--- src/rtl/rv_fp_decoder.sv ---
// rv_fp_decoder: RV32F/D decode stage with a 2-entry registered skid buffer
module rv_fp_decoder #(
  parameter bit ENABLE_DOUBLE = 1'b0,
  parameter bit ENABLE_FMA    = 1'b1,
  parameter int TAG_WIDTH     = 32
) (
  input  logic                 clk,
  input  logic                 rst,
  input  logic                 flush,
  input  logic [2:0]           frm,
  input  logic                 in_valid,
  output logic                 in_ready,
  input  logic [31:0]          in_instr,
  input  logic [TAG_WIDTH-1:0] in_tag,
  output logic                 out_valid,
  input  logic                 out_ready,
  output logic [4:0]           out_op,
  output logic [1:0]           out_fmt,
  output logic [2:0]           out_rm,
  output logic [4:0]           out_rs1,
  output logic [4:0]           out_rs2,
  output logic [4:0]           out_rs3,
  output logic [4:0]           out_rd,
  output logic                 out_rs1_int,
  output logic                 out_rd_int,
  output logic                 out_illegal,
  output logic [TAG_WIDTH-1:0] out_tag
);
  typedef struct packed {
    logic [4:0]           op;
    logic [1:0]           fmt;
    logic [2:0]           rm;
    logic [4:0]           rs1;
    logic [4:0]           rs2;
    logic [4:0]           rs3;
    logic [4:0]           rd;
    logic                 rs1_int;
    logic                 rd_int;
    logic                 illegal;
    logic [TAG_WIDTH-1:0] tag;
  } uop_t;
  localparam logic [4:0] OP_LOAD = 5'd0, OP_STORE = 5'd1, OP_FMADD = 5'd2, OP_ADD = 5'd6,
    OP_SUB = 5'd7, OP_MUL = 5'd8, OP_DIV = 5'd9, OP_SQRT = 5'd10, OP_SGNJ = 5'd11,
    OP_MIN = 5'd14, OP_CVT_W = 5'd16, OP_MV_X = 5'd18, OP_LE = 5'd22, OP_CVT_F_W = 5'd23,
    OP_MV_F = 5'd25, OP_CVT_FF = 5'd26;
  logic [6:0] w_opc;
  logic [4:0] w_f5, w_rs2;
  logic [2:0] w_f3, w_rm_raw;
  logic [1:0] w_fmt, w_cnt_nxt;
  logic       w_use_rm, w_ill, w_rm_bad, w_push, w_pop;
  uop_t       w_dec, r_q0, r_q1;
  logic [1:0] r_cnt;
  logic       r_in_ready;
  assign w_opc    = in_instr[6:0];
  assign w_f3     = in_instr[14:12];
  assign w_rs2    = in_instr[24:20];
  assign w_fmt    = in_instr[26:25];
  assign w_f5     = in_instr[31:27];
  // dynamic rounding resolves to frm before legality is judged
  assign w_rm_raw = (w_f3 == 3'b111) ? frm : w_f3;
  assign w_rm_bad = (w_rm_raw == 3'b101) || (w_rm_raw[2:1] == 2'b11);
  always_comb begin
    w_dec     = '0;
    w_dec.fmt = w_fmt;
    w_dec.rs1 = in_instr[19:15];
    w_dec.rs2 = w_rs2;
    w_dec.rd  = in_instr[11:7];
    w_dec.tag = in_tag;
    w_use_rm  = 1'b0;
    w_ill     = 1'b0;
    case (w_opc)
      7'b0000111, 7'b0100111: begin
        w_dec.op      = w_opc[5] ? OP_STORE : OP_LOAD;
        w_dec.fmt     = {1'b0, w_f3[0]};
        w_dec.rs1_int = 1'b1;
        w_ill         = w_f3[2:1] != 2'b01;
      end
      7'b1000011, 7'b1000111, 7'b1001011, 7'b1001111: begin
        w_dec.op  = OP_FMADD + {3'b0, w_opc[3:2]};
        w_dec.rs3 = w_f5;
        w_use_rm  = 1'b1;
        w_ill     = !ENABLE_FMA;
      end
      7'b1010011: begin
        case (w_f5)
          5'b00000: begin w_dec.op = OP_ADD; w_use_rm = 1'b1; end
          5'b00001: begin w_dec.op = OP_SUB; w_use_rm = 1'b1; end
          5'b00010: begin w_dec.op = OP_MUL; w_use_rm = 1'b1; end
          5'b00011: begin w_dec.op = OP_DIV; w_use_rm = 1'b1; end
          5'b01011: begin w_dec.op = OP_SQRT; w_use_rm = 1'b1; w_ill = w_rs2 != 5'd0; end
          5'b00100: begin w_dec.op = OP_SGNJ + {3'b0, w_f3[1:0]}; w_ill = w_f3 > 3'd2; end
          5'b00101: begin w_dec.op = OP_MIN + {4'b0, w_f3[0]}; w_ill = w_f3[2:1] != 2'b00; end
          5'b11000: begin
            w_dec.op     = OP_CVT_W + {4'b0, w_rs2[0]};
            w_dec.rd_int = 1'b1;
            w_use_rm     = 1'b1;
            w_ill        = w_rs2[4:1] != 4'd0;
          end
          5'b11010: begin
            w_dec.op      = OP_CVT_F_W + {4'b0, w_rs2[0]};
            w_dec.rs1_int = 1'b1;
            w_use_rm      = 1'b1;
            w_ill         = w_rs2[4:1] != 4'd0;
          end
          5'b11100: begin
            w_dec.op     = OP_MV_X + {4'b0, w_f3[0]};
            w_dec.rd_int = 1'b1;
            w_ill        = (w_f3[2:1] != 2'b00) || (w_rs2 != 5'd0) || (!w_f3[0] && w_fmt == 2'b01);
          end
          5'b10100: begin w_dec.op = OP_LE - {3'b0, w_f3[1:0]}; w_dec.rd_int = 1'b1; w_ill = w_f3 > 3'd2; end
          5'b11110: begin
            w_dec.op      = OP_MV_F;
            w_dec.rs1_int = 1'b1;
            w_ill         = (w_f3 != 3'd0) || (w_rs2 != 5'd0) || (w_fmt == 2'b01);
          end
          5'b01000: begin
            w_dec.op = OP_CVT_FF;
            w_use_rm = 1'b1;
            w_ill    = !ENABLE_DOUBLE || !((w_fmt == 2'b00 && w_rs2 == 5'd1) || (w_fmt == 2'b01 && w_rs2 == 5'd0));
          end
          default: w_ill = 1'b1;
        endcase
      end
      default: w_ill = 1'b1;
    endcase
    w_ill         = w_ill || w_dec.fmt[1] || (w_dec.fmt == 2'b01 && !ENABLE_DOUBLE) || (w_use_rm && w_rm_bad);
    w_dec.rm      = (w_use_rm && !w_rm_bad) ? w_rm_raw : 3'b000;
    w_dec.illegal = w_ill;
  end
  assign w_push    = in_valid && r_in_ready && !flush;
  assign w_pop     = out_valid && out_ready;
  assign w_cnt_nxt = r_cnt + {1'b0, w_push} - {1'b0, w_pop};
  // r_q0 is the head and drives the outputs directly; r_q1 is the skid slot
  always_ff @(posedge clk) begin
    if (rst || flush) begin
      r_q0       <= '0;
      r_q1       <= '0;
      r_cnt      <= 2'd0;
      r_in_ready <= 1'b1;
    end else begin
      if (w_pop) r_q0 <= (w_push && r_cnt == 2'd1) ? w_dec : r_q1;
      else if (w_push && r_cnt == 2'd0) r_q0 <= w_dec;
      if (w_push && r_cnt == 2'd1 && !w_pop) r_q1 <= w_dec;
      r_cnt      <= w_cnt_nxt;
      r_in_ready <= w_cnt_nxt < 2'd2;
    end
  end
  assign in_ready    = r_in_ready;
  assign out_valid   = r_cnt != 2'd0;
  assign out_op      = r_q0.op;
  assign out_fmt     = r_q0.fmt;
  assign out_rm      = r_q0.rm;
  assign out_rs1     = r_q0.rs1;
  assign out_rs2     = r_q0.rs2;
  assign out_rs3     = r_q0.rs3;
  assign out_rd      = r_q0.rd;
  assign out_rs1_int = r_q0.rs1_int;
  assign out_rd_int  = r_q0.rd_int;
  assign out_illegal = r_q0.illegal;
  assign out_tag     = r_q0.tag;
endmodule

--- config.mk ---
export PLATFORM = ihp-sg13g2
export DESIGN_NAME = rv_fp_decoder
export DESIGN_NICKNAME = d
export VERILOG_FILES = /design/src/rtl/rv_fp_decoder.sv
export SDC_FILE = /design/constraint.sdc
export NUM_CORES = 1
export LEC_CHECK = 0
export BUFFER_PORTS_ARGS = -buffer_cell sg13g2_buf_4
export CORE_ASPECT_RATIO = 1.5
export CORE_MARGIN = 24
export CORE_UTILIZATION = 42
export CTS_CLUSTER_DIAMETER = 60
export DETAILED_ROUTE_END_ITERATION = 7
export PLACE_DENSITY = 0.68
export SYNTH_ARGS = -nofsm -noshare
export SYNTH_HDL_FRONTEND = slang
export SYNTH_SLANG_ARGS = --single-unit
export TNS_END_PERCENT = 1
--- constraint.sdc ---
create_clock -name clk -period 1.3 [get_ports clk]
set_clock_uncertainty 0.2 [all_clocks]
set_input_delay 0.065 -clock clk [delete_from_list [all_inputs] [get_ports clk]]
set_output_delay 0.065 -clock clk [all_outputs]
set_load 0.1 [all_outputs]
---- Yosys cells after proc, flatten, opt, wreduce, memory -nomap -nowiden ----
Cells that the tools add are included.
operators by class
  add/sub/neg operators ................... 9
  magnitude comparators ................... 2
  equal/unequal tests ..................... 26
  mux-type cells .......................... 18
  reduce and logical (&&, ||, !) cells .... 38
operator list
  cell                                                 count
  2-to-1 mux 65 bit                                    3
  case mux 5 bit (13 select lines)                     1
  equality test 7 bit, second input constant           5
  equality test 5 bit, second input constant           5
  adder 5 x 1 -> 5 bit, first input constant           3
  case mux 5 bit (3 select lines)                      1
  equality test 5 x 2 -> 1 bit, second input constant  2
  equality test 5 x 3 -> 1 bit, second input constant  2
  equality test 5 x 4 -> 1 bit, second input constant  2
  logical AND 1 bit                                    9
  logical OR 1 bit                                     9
  OR reduction 2 bit                                   4
  OR reduction 4 bit                                   2
  OR reduction 8 bit                                   1
  equality test 7 x 3 -> 1 bit, second input constant  1
  equality test 7 x 6 -> 1 bit, second input constant  1
  case mux 1 bit (7 select lines)                      1
  equality test 2 x 1 -> 1 bit, second input constant  3
  equality test 3 bit, second input constant           2
  2-to-1 mux 3 bit                                     2
  nonzero test 2 bit                                   3
  adder 4 x 1 -> 5 bit, first input constant           1
  adder 4 x 2 -> 5 bit, first input constant           1
  equality test 5 x 1 -> 1 bit, second input constant  1
  other kinds (20)                                     28
word-level totals
  bits in registers ....................... 133
  input port bits ......................... 72
  output and inout port bits .............. 67
  logic and storage cells ................. 117

---- Longest topological paths before layout ----
Gate-level depths: netlist of the first run.
  depth after elaboration ................. 10
  depth in mapped cells ................... 10
  gate-level depth less buffers ........... 6

---- Least setup slack after synthesis of the first run ----
OpenSTA, ideal clock, no wires.
  path kind ............................... flip-flop to flip-flop
  start point ............................. register r_cnt[1]
  end point ............................... register r_q0, in the netlist out_illegal
  library setup time ...................... 127 ps
  arrival time ............................ 1,299 ps
  required time ........................... 973 ps
  setup slack ............................. -327 ps
  cell stages (with the launch flop) ...... 10
  path buffers ............................ 4
  period minus slack after synthesis ...... 1,627 ps
  cells stage by stage .................... dfrbpq_1 > buf_8 > or2_1 > or2_1 > buf_4 > and2_1 > buf_8 > buf_4 > nand3_1 > o21ai_1
on the way
  elaborated cells between the ends (all ways) .. 9
  those cells by class .................... eq/ne: 1; mux: 2; reduce/logical: 6
RTL lines
  element                                                  RTL line  source
  from (decl)                                              52        logic [1:0] r_cnt;
  from (signal assigned)                                   144       r_cnt <= w_cnt_nxt;
  nonzero test 2 bit *                                     149       assign out_valid = r_cnt != 2'd0;
  net out_valid                                            15        output logic out_valid,
  logical AND 1 bit *                                      131       assign w_pop = out_valid && out_ready;
  2-to-1 mux 65 bit or nonzero test 2 bit (tied branches)  n/a
  to (signal assigned)                                     141       if (w_pop) r_q0 <= (w_push && r_cnt == 2'd1) ? w_dec : r_q1;
  to (signal assigned)                                     142       else if (w_push && r_cnt == 2'd0) r_q0 <= w_dec;
  to (decl)                                                51        uop_t w_dec, r_q0, r_q1;
The timed path passes the listed nets; every way through them passes the cells marked *.
A chain may end at the register's enable or synchronous reset.

---- Final worst setup path of the first run ----
  start point ............................. register r_in_ready, in the netlist in_ready
  end point ............................... register r_q1[57] in the netlist's numbering
on the way
  word-level cells in the longest chain between the ends .. 4
RTL lines
  element                          RTL line  source
  from (decl)                      53        logic r_in_ready;
  from (signal assigned)           145       r_in_ready <= w_cnt_nxt < 2'd2;
  logical AND 1 bit (2 in series)  130       assign w_push = in_valid && r_in_ready && !flush;
  logical AND 1 bit (2 in series)  143       if (w_push && r_cnt == 2'd1 && !w_pop) r_q1 <= w_dec;
  to (signal assigned)             143
  to (decl)                        51
Every way passes these cells.

==> results of run 1 <==
==> through the flow <==
stage	instance area [um2]	hold slack [ns]	std cells	setup WS, ns	TNS (ns)
5_1_grt	20400	-0.00898	1301	-0.212	-17.94
3_5_place_dp	17000	0.0427	1166	-0.203	-14.83
6_report	20400	-0.0112	1301	-0.131	-8.29
2_1_floorplan	14100	-0.0292	942	-0.151	-14.28
4_1_cts	20100	-0.327	1298	-0.117	-9.29
3_3_place_gp	17000	0.0376	1166	-0.166	-11.79
==> worst min path at each step <==
stage,startpoint,endpoint,slack [ns],cells past startpoint
after global routing,in_valid,r_cnt[0],-0.009,6
after CTS,in_instr[8],r_q1[36],-0.33,3
after floorplan,in_tag[0],r_q1[0],-0.03,2
final,in_valid,r_cnt[0],-0.01,6
after detailed placement,in_tag[11],r_q1[11],0.04,3
after global placement,in_tag[0],r_q1[0],0.04,3
==> state kept, by name, indices dropped and copies added (netlist names) <==
register     count
out_rm           3
r_cnt            2
out_fmt          2
out_rs3          5
out_rd_int       1
out_tag         32
out_illegal      1
out_op           5
out_rs1_int      1
out_rs1          5
r_q1            65
out_rd           5
in_ready         1
out_rs2          5
==> logic make-up after synthesis <==
group,share of synthesized area [%]
DFF,49.6
AOI/OAI and AO/OA,9.88
buffers and inverters,7.62
xor gates and xnor gates,0.552
muxes,7.04
other,0.0552
and+or+nand+nor,25.3
==> per-layer routing <==
metal   vias up  share of wire, %
Metal4        0               3.1
Metal1     3700                 -
Metal5        -                 0
Metal3      120                36
Metal2     3012                60
==> what timing repair did <==
action / 4_1_cts / 5_1_grt
pin swaps: 20 / 9
endpoints found under the hold margin: 133 / 5
hold buffers: 74 / 2
gates resized for setup: 61 / 43
endpoints found under the setup margin: 127 / 131
setup buffers: 3 / 2
==> synth_stat cells <==
cell type,count,area (um2)
buf_1,19,138
nor3_2,3,49.0
nor2b_1,9,81.6
and3_1,5,63.5
dfrbpq_1,133,6520
nand2_2,1,10.9
mux2_1,51,925
tiehi,1,7.26
a21oi_2,2,29.0
nand2_1,124,900
and4_1,2,29.0
buf_2,25,227
nor4_2,2,43.5
nand2b_1,9,81.6
nor2_2,3,32.7
inv_1,12,65.3
nor2_1,125,907
nand3_1,19,172
or2_1,5,45.4
nand4_1,3,32.7
buf_8,15,354
or3_1,4,50.8
buf_4,15,218
nor3_1,61,553
xor2_1,1,14.5
nand3b_1,6,76.2
xnor2_1,4,58.1
a221oi_1,7,102
a21o_1,3,38.1
o21ai_1,36,327
a22oi_1,8,86.8
nor4_1,9,98.0
a21oi_1,79,717
and2_1,7,63.5
or4_1,1,14.5
nor2b_2,1,12.7
==> layout make-up <==
type	count	area (um2)	share of cell area, %
clock inverters	5	27.2	0.134
flip-flops and latches	133	6520	32.0
inverters	12	65.3	0.321
tie cells	133	965	4.74
repair buffers	378	5360	26.3
clock buffers	50	1510	7.42
multi-input cells	590	5930	29.1
==> worst max-delay path: cells and delay by family (launching register included) <==
family / cells / cell delay [ns]
compound gates: 1 / 0.07
buf+inv: 2 / 0.26
flops: 1 / 0.19
simple gates: 5 / 0.57
==> power breakdown <==
group / switching [W] / total (W) / internal, W
combinational: 0.000725 / 0.00133 / 0.000602
sequential: 0.0000285 / 0.00567 / 0.00564
clock: 0.00153 / 0.00519 / 0.00366
==> flow_summary.json, run 1 <==
{
  "worstReg2RegStart": "in_ready",
  "place.port_buffers": 138,
  "detail_route.wirelength.metal2_um": 19000,
  "timing.max_cap.violations": 0,
  "synthDistinctLibCells": 36,
  "timing_worst_setup_path_type": "flop to flop",
  "fraction_of_layout_instances_using_a_drive_strength_above_1_pct": 26.9,
  "die_area_um2": 50900,
  "sort_of_element_at_the_end_of_the_critical_path": "flop",
  "grt_use_metal4_pct": 0.281,
  "critical_path_data_required_time_ns": 1.34,
  "timing.critical_path.slowest_stage_cell": "dfrbpq_2",
  "slowest_delay_ns": 0.19,
  "metal4_length_um": 991,
  "via_per_inst": 5.25,
  "tapcell.inserted": 0,
  "die_y_um": 265,
  "gr-usage-all-layers_pct": 8.35,
  "final-setup-viol-count": 125,
  "syn_to_final_growth_pct": 55.1,
  "post-dp-hpwl_um": 23100,
  "synth_seq_area_share_pct": 49.6,
  "detail_route.iter0.violations": 372,
  "use_metal2_pct": 23.5,
  "drc": 0,
  "global_route.overflow_total": 0,
  "routed_wirelength_um": 31500,
  "worst_r2r_path_depth": 8,
  "synth-seq-cells": 133,
  "gp_routability_congestion": 0.543,
  "clkTransAtPathRegs_ns": 0.02,
  "layout_worst_path_cycle_share_pct": 110,
  "coreArea_um2": 30500,
  "timing_max_transition_violations_final": 0,
  "postSynthCellCount": 810,
  "grt_pass1_vias": 7141,
  "hp-class": "primary input to flop",
  "final_util_pct": 66.9,
  "crit_end": "r_q1[57]",
  "cellPowerDensity_nw_per_um2": 598,
  "diodes": 0,
  "peakVddDrop_mv": 8.41,
  "top_usage_layer": "Metal2",
  "grt_pass1_wl_um": 48800,
  "path_cells": "nand3b_1 -> buf_2 -> nor2_2 -> nand3b_1 -> buf_4 -> nor4_2 -> a21oi_1 -> nor2_1",
  "max_freq_ghz": 0.699,
  "h-tree-depth": 5,
  "cts.sink_count": 133,
  "regToRegEndpoint": "r_q1[57]",
  "ff2ff_setup_slack_ns": -0.13,
  "floorplan.rows": 56,
  "synthesis.area_um2": 13100,
  "fin_ws_ns": -0.131,
  "clock_tree.root_cell": "buf_8",
  "postSynthAreaPerCell_um2": 16.2,
  "rsz0062_at_grt": "yes",
  "clock_path_buffers": 3,
  "grt_max_degree": 17,
  "initial_antenna_violation_count": 0,
  "most_frequent_cells_in_the_layout": "152 x buf_4, 133 x tiehi, 131 x dfrbpq_1, 119 x nand2_1, 97 x nor2_1",
  "startpoint_type": "flop",
  "groute.layer.metal3.usage_pct": 11.0,
  "run_status": "complete, but fails checks",
  "wl_metal3_um": 11500,
  "critical_path_arrival_ns": 1.47,
  "relSlewSlack_pct": 90.2,
  "finalWorstPathRequiredPeriod_ns": 1.43,
  "drt_pass_1_iters": 4,
  "initial_core_util_pct": 43.1,
  "cp_common_cell": "nand3b_1",
  "num-fill-cells": 1471,
  "fanout_violations": 1,
  "hold_violations": 1,
  "num_io_pins": 139,
  "die_x_um": 192,
  "fin_worst_hold_slack_ns": -0.0112,
  "routedWlPerCell_um": 24.2,
  "route.vias.total": 6832,
  "worstSetupStartpoint": "in_ready",
  "count_of_yosys_warnings_during_synthesis": 1,
  "clk_latency_ns": 0.37,
  "finalNetCount": 1369,
  "critical_path.max_fanout": 5,
  "total_leakage_power_nw": 808,
  "final_common_cell": "buf_4",
  "antenna_left": 0,
  "violations": "negative hold slack, max-fanout violations, negative setup slack",
  "design_power_total_w": 0.0122,
  "numCtsBuffers": 49,
  "cts_tree": "done",
  "max_slew.worst_pin.slew_ns": 0.246
}
Note: power is estimated with default switching activity, not from simulation.
==> run 2: changes to the inputs <==
--- a/config.mk
+++ b/config.mk
@@ -11,7 +11,7 @@
 export CORE_UTILIZATION = 42
 export CTS_CLUSTER_DIAMETER = 60
 export DETAILED_ROUTE_END_ITERATION = 7
-export PLACE_DENSITY = 0.68
+export PLACE_DENSITY_LB_ADDON = 0.25
 export SYNTH_ARGS = -nofsm -noshare
 export SYNTH_HDL_FRONTEND = slang
 export SYNTH_SLANG_ARGS = --single-unit
==> run 2 against run 1 <==
The run still ends with negative hold slack, max-fanout violations, negative setup slack unresolved. Die area unchanged. Worst hold slack got worse by 0.0095 ns. Total power is essentially flat. Worst setup slack better by 0.0090 ns. Critical path type unchanged. Design area down 0.94%. First-iteration DRC count fell by 10%. Via count rose by 1.1%.
==> flow_summary.json, run 2 (synthesis results as in run 1) <==
{
  "run_status": "complete, but fails checks",
  "violations": "negative hold slack, max-fanout violations, negative setup slack",
  "peakVddDrop_mv": 6.59,
  "grt_pass1_wl_um": 48700,
  "path_cells": "nand3b_1 -> buf_2 -> nor2_2 -> nand3b_1 -> buf_8 -> buf_8 -> buf_8 -> nand2_1 -> a21oi_1",
  "hold_violations": 1,
  "timing.critical_path.slowest_stage_cell": "dfrbpq_2",
  "via_per_inst": 5.38,
  "route.vias.total": 6907,
  "diodes": 0,
  "num-fill-cells": 1492,
  "layout_worst_path_cycle_share_pct": 109,
  "critical_path.max_fanout": 8,
  "cp_common_cell": "buf_8",
  "place.port_buffers": 138,
  "coreArea_um2": 30500,
  "slowest_delay_ns": 0.18,
  "routed_wirelength_um": 31400,
  "hp-start": "in_valid",
  "antenna_left": 0,
  "initial_core_util_pct": 43.1,
  "numCtsBuffers": 49,
  "routedWlPerCell_um": 24.5,
  "floorplan.rows": 56,
  "cts_tree": "done",
  "largest_register_ffs": 65,
  "critical_path_arrival_ns": 1.46,
  "dp_cell_count": 1147,
  "grt_pass1_vias": 7348,
  "drt_pass_1_iters": 4,
  "power_report.internal_total_w": 0.00989,
  "gr-usage-all-layers_pct": 8.31,
  "startpoint_type": "flop",
  "gp_routability_congestion": 0.543,
  "max_freq_ghz": 0.703,
  "timing.max_cap.violations": 0,
  "fanout_violations": 1,
  "relSlewSlack_pct": 87.1,
  "finalNetCount": 1352,
  "hp-class": "primary input to flop",
  "syn_to_final_growth_pct": 53.6,
  "finalWorstPathRequiredPeriod_ns": 1.42,
  "timing_worst_setup_path_type": "flop to flop",
  "instances_no_fill": 1283,
  "die_area_um2": 50900,
  "timing_max_transition_violations_final": 0,
  "num_io_pins": 139,
  "critical_path_data_required_time_ns": 1.33,
  "tapcell.inserted": 0,
  "fraction_of_layout_instances_using_a_drive_strength_above_1_pct": 26.3,
  "crit_family": "buffers and inverters",
  "relative_contribution_of_the_clock_network_to_total_power_pct": 42.7,
  "final_common_cell": "buf_4",
  "post-dp-hpwl_um": 23400,
  "die_x_um": 192,
  "clock_path_buffers": 3,
  "combPwrFrac_pct": 10.8,
  "clkTransAtPathRegs_ns": 0.03,
  "total_leakage_power_nw": 817,
  "netSwitchingPower_w": 0.00230,
  "worstReg2RegStart": "in_ready",
  "rsz0062_at_grt": "yes",
  "global_route.overflow_total": 0,
  "detail_route.iter0.violations": 333,
  "sort_of_element_at_the_end_of_the_critical_path": "flop",
  "cellPowerDensity_nw_per_um2": 604,
  "fin_ws_ns": -0.122,
  "final-setup-viol-count": 120,
  "registers.top_by_ff_count": "r_q1",
  "design_power_total_w": 0.0122,
  "die_y_um": 265,
  "clock_tree.root_cell": "buf_8",
  "cp.buffers_inverters": 4,
  "fin_worst_hold_slack_ns": -0.0208,
  "max_slew.worst_pin.slew_ns": 0.324,
  "most_frequent_cells_in_the_layout": "154 x buf_4, 133 x tiehi, 132 x dfrbpq_1, 121 x nand2_1, 97 x nor2_1",
  "power.share.switching_pct": 18.9,
  "clk_latency_ns": 0.36,
  "grt_max_degree": 17,
  "worstSetupStartpoint": "in_ready",
  "h-tree-depth": 5,
  "power.sequential.fraction_pct": 46.5,
  "initial_antenna_violation_count": 0,
  "cts.sink_count": 133,
  "drc": 0
}
==> run 2: cell types whose count changed in the layout (fill, tap and decap cells not counted), sizes merged <==
cell	delta
dlygate4sd3	+6
buf	-22
dlygate4sd2	-2
==> run 2: worst min-delay path, delay by kind of cell <==
kind / cells / cell delay [ns]
buffers and inverters: 3 / 0.26
xor gates and xnor gates: 1 / 0.08
and+or+nand+nor: 2 / 0.09
==> run 2: what timing repair did <==
| action | CTS | global route |
|---|---|---|
| pin swaps | 11 | 15 |
| hold buffers | 77 | 2 |
| hold endpoints to repair | 131 | 4 |
| setup buffers | 2 | 1 |
| setup endpoints to repair | 126 | 129 |
| resized for setup | 28 | 56 |
==> run 2: layout make-up <==
class	count	area, um2	area share, %
flip-flops and latches	133	6520	32.3
multi-input cells	590	5910	29.3
repair buffers	361	5190	25.7
clock buffers	49	1500	7.45
tie cells	133	965	4.78
inverters	12	65.3	0.324
clock inverters	5	27.2	0.135
==> run 2: power groups by stage <==
stage / logic [W] / registers [W] / clock network, W
after floorplan: 0.000449 / 0.00595 / 0
after global placement: 0.00109 / 0.00571 / 0
after detailed placement: 0.00110 / 0.00571 / 0
after CTS: 0.00127 / 0.00567 / 0.00524
after global routing: 0.00141 / 0.00567 / 0.00547
final: 0.00132 / 0.00567 / 0.00521
==> run 2: worst paths after layout <==
kind,slack [ns],to,depth (start not counted)
worst max-delay path,-0.12,r_q1[50],9
worst min-delay path,-0.02,r_cnt[0],6
worst max register to register,-0.12,r_q1[50],9
worst min register to register,0.09,r_q1[44],2
==> run 2: routing by layer <==
| metal | part of all wire [%] | track usage (%) | routed length, um | up-vias |
|---|---|---|---|---|
| Metal4 | 2.0 | 0.0263 | 632 | 0 |
| Metal5 | 0 | 0 | 0 | - |
| Metal2 | 58 | 22.1 | 18100 | 3115 |
| Metal1 | - | - | - | 3666 |
| Metal3 | 40 | 12.1 | 12700 | 126 |
==> run 2: per-stage QoR <==
step / TNS, ns / instance area (um2) / hold slack (ns) / setup slack [ns] / util [%]
6_report: -6.76 / 20200 / -0.0208 / -0.122 / 66.2
5_1_grt: -18.15 / 20200 / -0.00277 / -0.214 / 66.2
4_1_cts: -2.08 / 19800 / -0.0507 / -0.0598 / 65.0
3_5_place_dp: -7.97 / 16800 / 0.0418 / -0.116 / 55.2
3_3_place_gp: -6.32 / 16800 / 0.0384 / -0.118 / 55.2
2_1_floorplan: -14.28 / 14100 / -0.0292 / -0.151 / -
==> run 3: changes to the inputs <==
--- a/config.mk
+++ b/config.mk
@@ -5,6 +5,7 @@
 export SDC_FILE = /design/constraint.sdc
 export NUM_CORES = 1
 export LEC_CHECK = 0
+export ABC_AREA = 1
 export BUFFER_PORTS_ARGS = -buffer_cell sg13g2_buf_4
 export CORE_ASPECT_RATIO = 1.5
 export CORE_MARGIN = 24
==> constraint.sdc (replaced) <==
create_clock -name clk -period 1.5 [get_ports clk]
set_clock_uncertainty 0.2 [all_clocks]
set_input_delay 0.075 -clock clk [delete_from_list [all_inputs] [get_ports clk]]
set_output_delay 0.075 -clock clk [all_outputs]
set_load 0.1 [all_outputs]
==> run 3 against run 2 <==
Critical endpoint is now out_op[3]. Design area is 7.8% lower. Worst hold slack better by 0.0046 ns. The flow finishes with violations (negative hold slack, max-fanout violations). Wire length is 9.1% lower. Largest power group unchanged.
==> flow_summary.json, run 3 <==
{
  "synth_seq_area_share_pct": 52.2,
  "postSynthAreaPerCell_um2": 15.1,
  "fanout_violations": 1,
  "sort_of_element_at_the_end_of_the_critical_path": "flop",
  "timing_worst_setup_path_type": "primary input to flop",
  "gp_routability_congestion": 0.536,
  "relSlewSlack_pct": 89.7,
  "routed_wirelength_um": 28600,
  "clock_tree.root_cell": "buf_8",
  "most_frequent_cells_in_the_layout": "178 x o21ai_1, 146 x buf_4, 144 x a21oi_1, 133 x dfrbpq_1, 133 x tiehi",
  "postPlaceCellArea_um2": 15800,
  "total_leakage_power_nw": 808,
  "cp.buffers_inverters": 4,
  "hp-class": "primary input to flop",
  "timing_max_transition_violations_final": 0,
  "count_of_yosys_warnings_during_synthesis": 1,
  "cts_tree": "done",
  "path_cells": "dlygate4sd3_1 -> buf_4 -> nor2_1 -> nand3_1 -> inv_4 -> dlygate4sd3_1 -> nand3_1 -> a21oi_1",
  "grt_pass1_wl_um": 43900,
  "registers.top_by_ff_count": "r_q1",
  "synthDistinctLibCells": 29,
  "drt_pass_1_iters": 5,
  "cts_hold_buffers": 74,
  "finalWorstPathRequiredPeriod_ns": 1.49,
  "layout.cell_area.non_filler_um2": 18600,
  "fin_worst_hold_slack_ns": -0.0162,
  "coreArea_um2": 29200,
  "startpoint_type": "primary input",
  "antenna_left": 0,
  "metal4_length_um": 703,
  "hp-start": "in_instr[5]",
  "fraction_of_layout_instances_using_a_drive_strength_above_1_pct": 22.1,
  "via_per_inst": 5.27,
  "grt_pass1_vias": 6617,
  "top_usage_layer": "Metal2",
  "wl_metal3_um": 11600,
  "timing.critical_path.slowest_stage_cell": "dlygate4sd3_1",
  "dp_cell_count": 1144,
  "detail_route.wirelength.metal2_um": 16300,
  "tapcell.inserted": 0,
  "max_freq_ghz": 0.673,
  "instances_no_fill": 1274,
  "detail_route.iter0.violations": 401,
  "grt_max_degree": 17,
  "timing.max_cap.violations": 0,
  "postSynthCellCount": 825,
  "post-dp-hpwl_um": 21900,
  "grt_use_metal4_pct": 0.0741,
  "worstSetupStartpoint": "in_instr[3]",
  "cellPowerDensity_nw_per_um2": 555,
  "rsz0062_at_grt": "yes",
  "synth.top_cell.area_share_pct": 52.2,
  "initial_antenna_violation_count": 0,
  "floorplan.rows": 55,
  "cell_types_occupying_the_most_area_after_synthesis": "dfrbpq_1 52%, o21ai_1 13%, a21oi_1 11%",
  "critical_path_arrival_ns": 1.52,
  "total_negative_setup_slack_ns": 0,
  "groute.layer.metal3.usage_pct": 11.1,
  "drc": 0,
  "num_io_pins": 139,
  "diodes": 0,
  "global_route.overflow_total": 0,
  "largest_register_ffs": 65,
  "die_x_um": 189,
  "clk_latency_ns": 0.37,
  "initial_core_util_pct": 42.6,
  "gr-usage-all-layers_pct": 7.87,
  "slowest_delay_ns": 0.39,
  "clock_path_buffers": 3,
  "hold_violations": 2,
  "crit_family": "buffers and inverters",
  "violations": "negative hold slack, max-fanout violations",
  "final-setup-viol-count": 0,
  "cts.sink_count": 133,
  "synth_top_area_cell": "dfrbpq_1",
  "max_slew.worst_pin.slew_ns": 0.258,
  "synth_commonest_cells": "178 x o21ai_1, 150 x a21oi_1, 133 x dfrbpq_1",
  "synth-seq-cells": 133,
  "peakVddDrop_mv": 12.1,
  "worstReg2RegStart": "r_cnt[1]",
  "run_status": "complete, but fails checks",
  "h-tree-depth": 5,
  "num-fill-cells": 1506,
  "layout_worst_path_cycle_share_pct": 99.0,
  "final_common_cell": "o21ai_1",
  "route.vias.total": 6715,
  "yosysMostFrequentCell": "o21ai_1",
  "place.port_buffers": 138,
  "numCtsBuffers": 49,
  "clkTransAtPathRegs_ns": 0.03,
  "die_y_um": 259,
  "syn_to_final_growth_pct": 49.3,
  "synthesis.area_um2": 12500,
  "critical_path.max_fanout": 5,
  "use_metal2_pct": 21.6,
  "yosys_most_used_dff": "dfrbpq_1",
  "finalNetCount": 1343,
  "die_area_um2": 48900,
  "routedWlPerCell_um": 22.4,
  "critical_path_data_required_time_ns": 1.53
}
run 3: area by class of cell:
class                   count  area [um2]  share of cell area (%)
tie cells                 133         965                    5.19
repair buffers            322        4240                    22.8
flip-flops and latches    133        6520                    35.0
clock buffers              49        1500                    8.08
multi-input cells         543        4840                    26.0
clock inverters             5        27.2                   0.146
inverters                  89         517                    2.78
run 3: worst register-to-register path, stage delays in order, from the launching register on:
cell	delay, ns
dfrbpq_1	0.20
nand2b_1	0.12
nand2_2	0.07
nor2_1	0.13
buf_8	0.13
buf_1	0.22
a21oi_1	0.12
a21oi_1	0.10
run 3: cell families (layout without fill, tap and decap cells):
kind of cell	Yosys count	count (layout)	share of synthesized area, %
AO/OA/AOI/OAI	338	338	25.0
AND/OR/NAND/NOR	205	205	13.4
buffers and inverters	148	465	9.33
flip-flops	133	133	52.2
other	1	133	0.0582
run 3: repair_timing:
| item | in CTS | in global routing |
|---|---|---|
| setup buffers | 0 | 2 |
| endpoints found under the hold margin | 132 | 4 |
| pin swaps | 0 | 1 |
| cloned | 0 | 0 |
| gates resized for setup | 1 | 12 |
| setup endpoints to repair | 6 | 28 |
run 3: power breakdown:
part / switching [W] / internal (W)
sequential: 0.0000266 / 0.00489
clock: 0.00131 / 0.00317
combinational: 0.000564 / 0.000378
run 3: per-stage QoR:
stage                     utilization (%)  setup slack, ns  power [W]
after floorplan                         -           -0.119    0.00547
after global placement               54.1            0.114    0.00577
after detailed placement             54.1          -0.0262    0.00577
after CTS                            63.5           0.0130     0.0104
after global routing                 63.7          -0.0225     0.0106
final                                63.7           0.0148     0.0103
run 3: path summary, 6_finish.rpt:
kind | to | slack (ns) | cells past startpoint
setup / recovery | out_op[3] | 0.01 | 8
hold reg to reg | r_q1[2] | 0.09 | 2
setup reg to reg | out_op[3] | 0.08 | 7
hold / removal | r_q1[64] | -0.02 | 6
run 3: layer usage:
metal / vias up / part of all wire [%]
Metal4: 0 / 2.5
Metal1: 3646 / -
Metal2: 2943 / 57
Metal3: 126 / 40
Metal5: - / 0
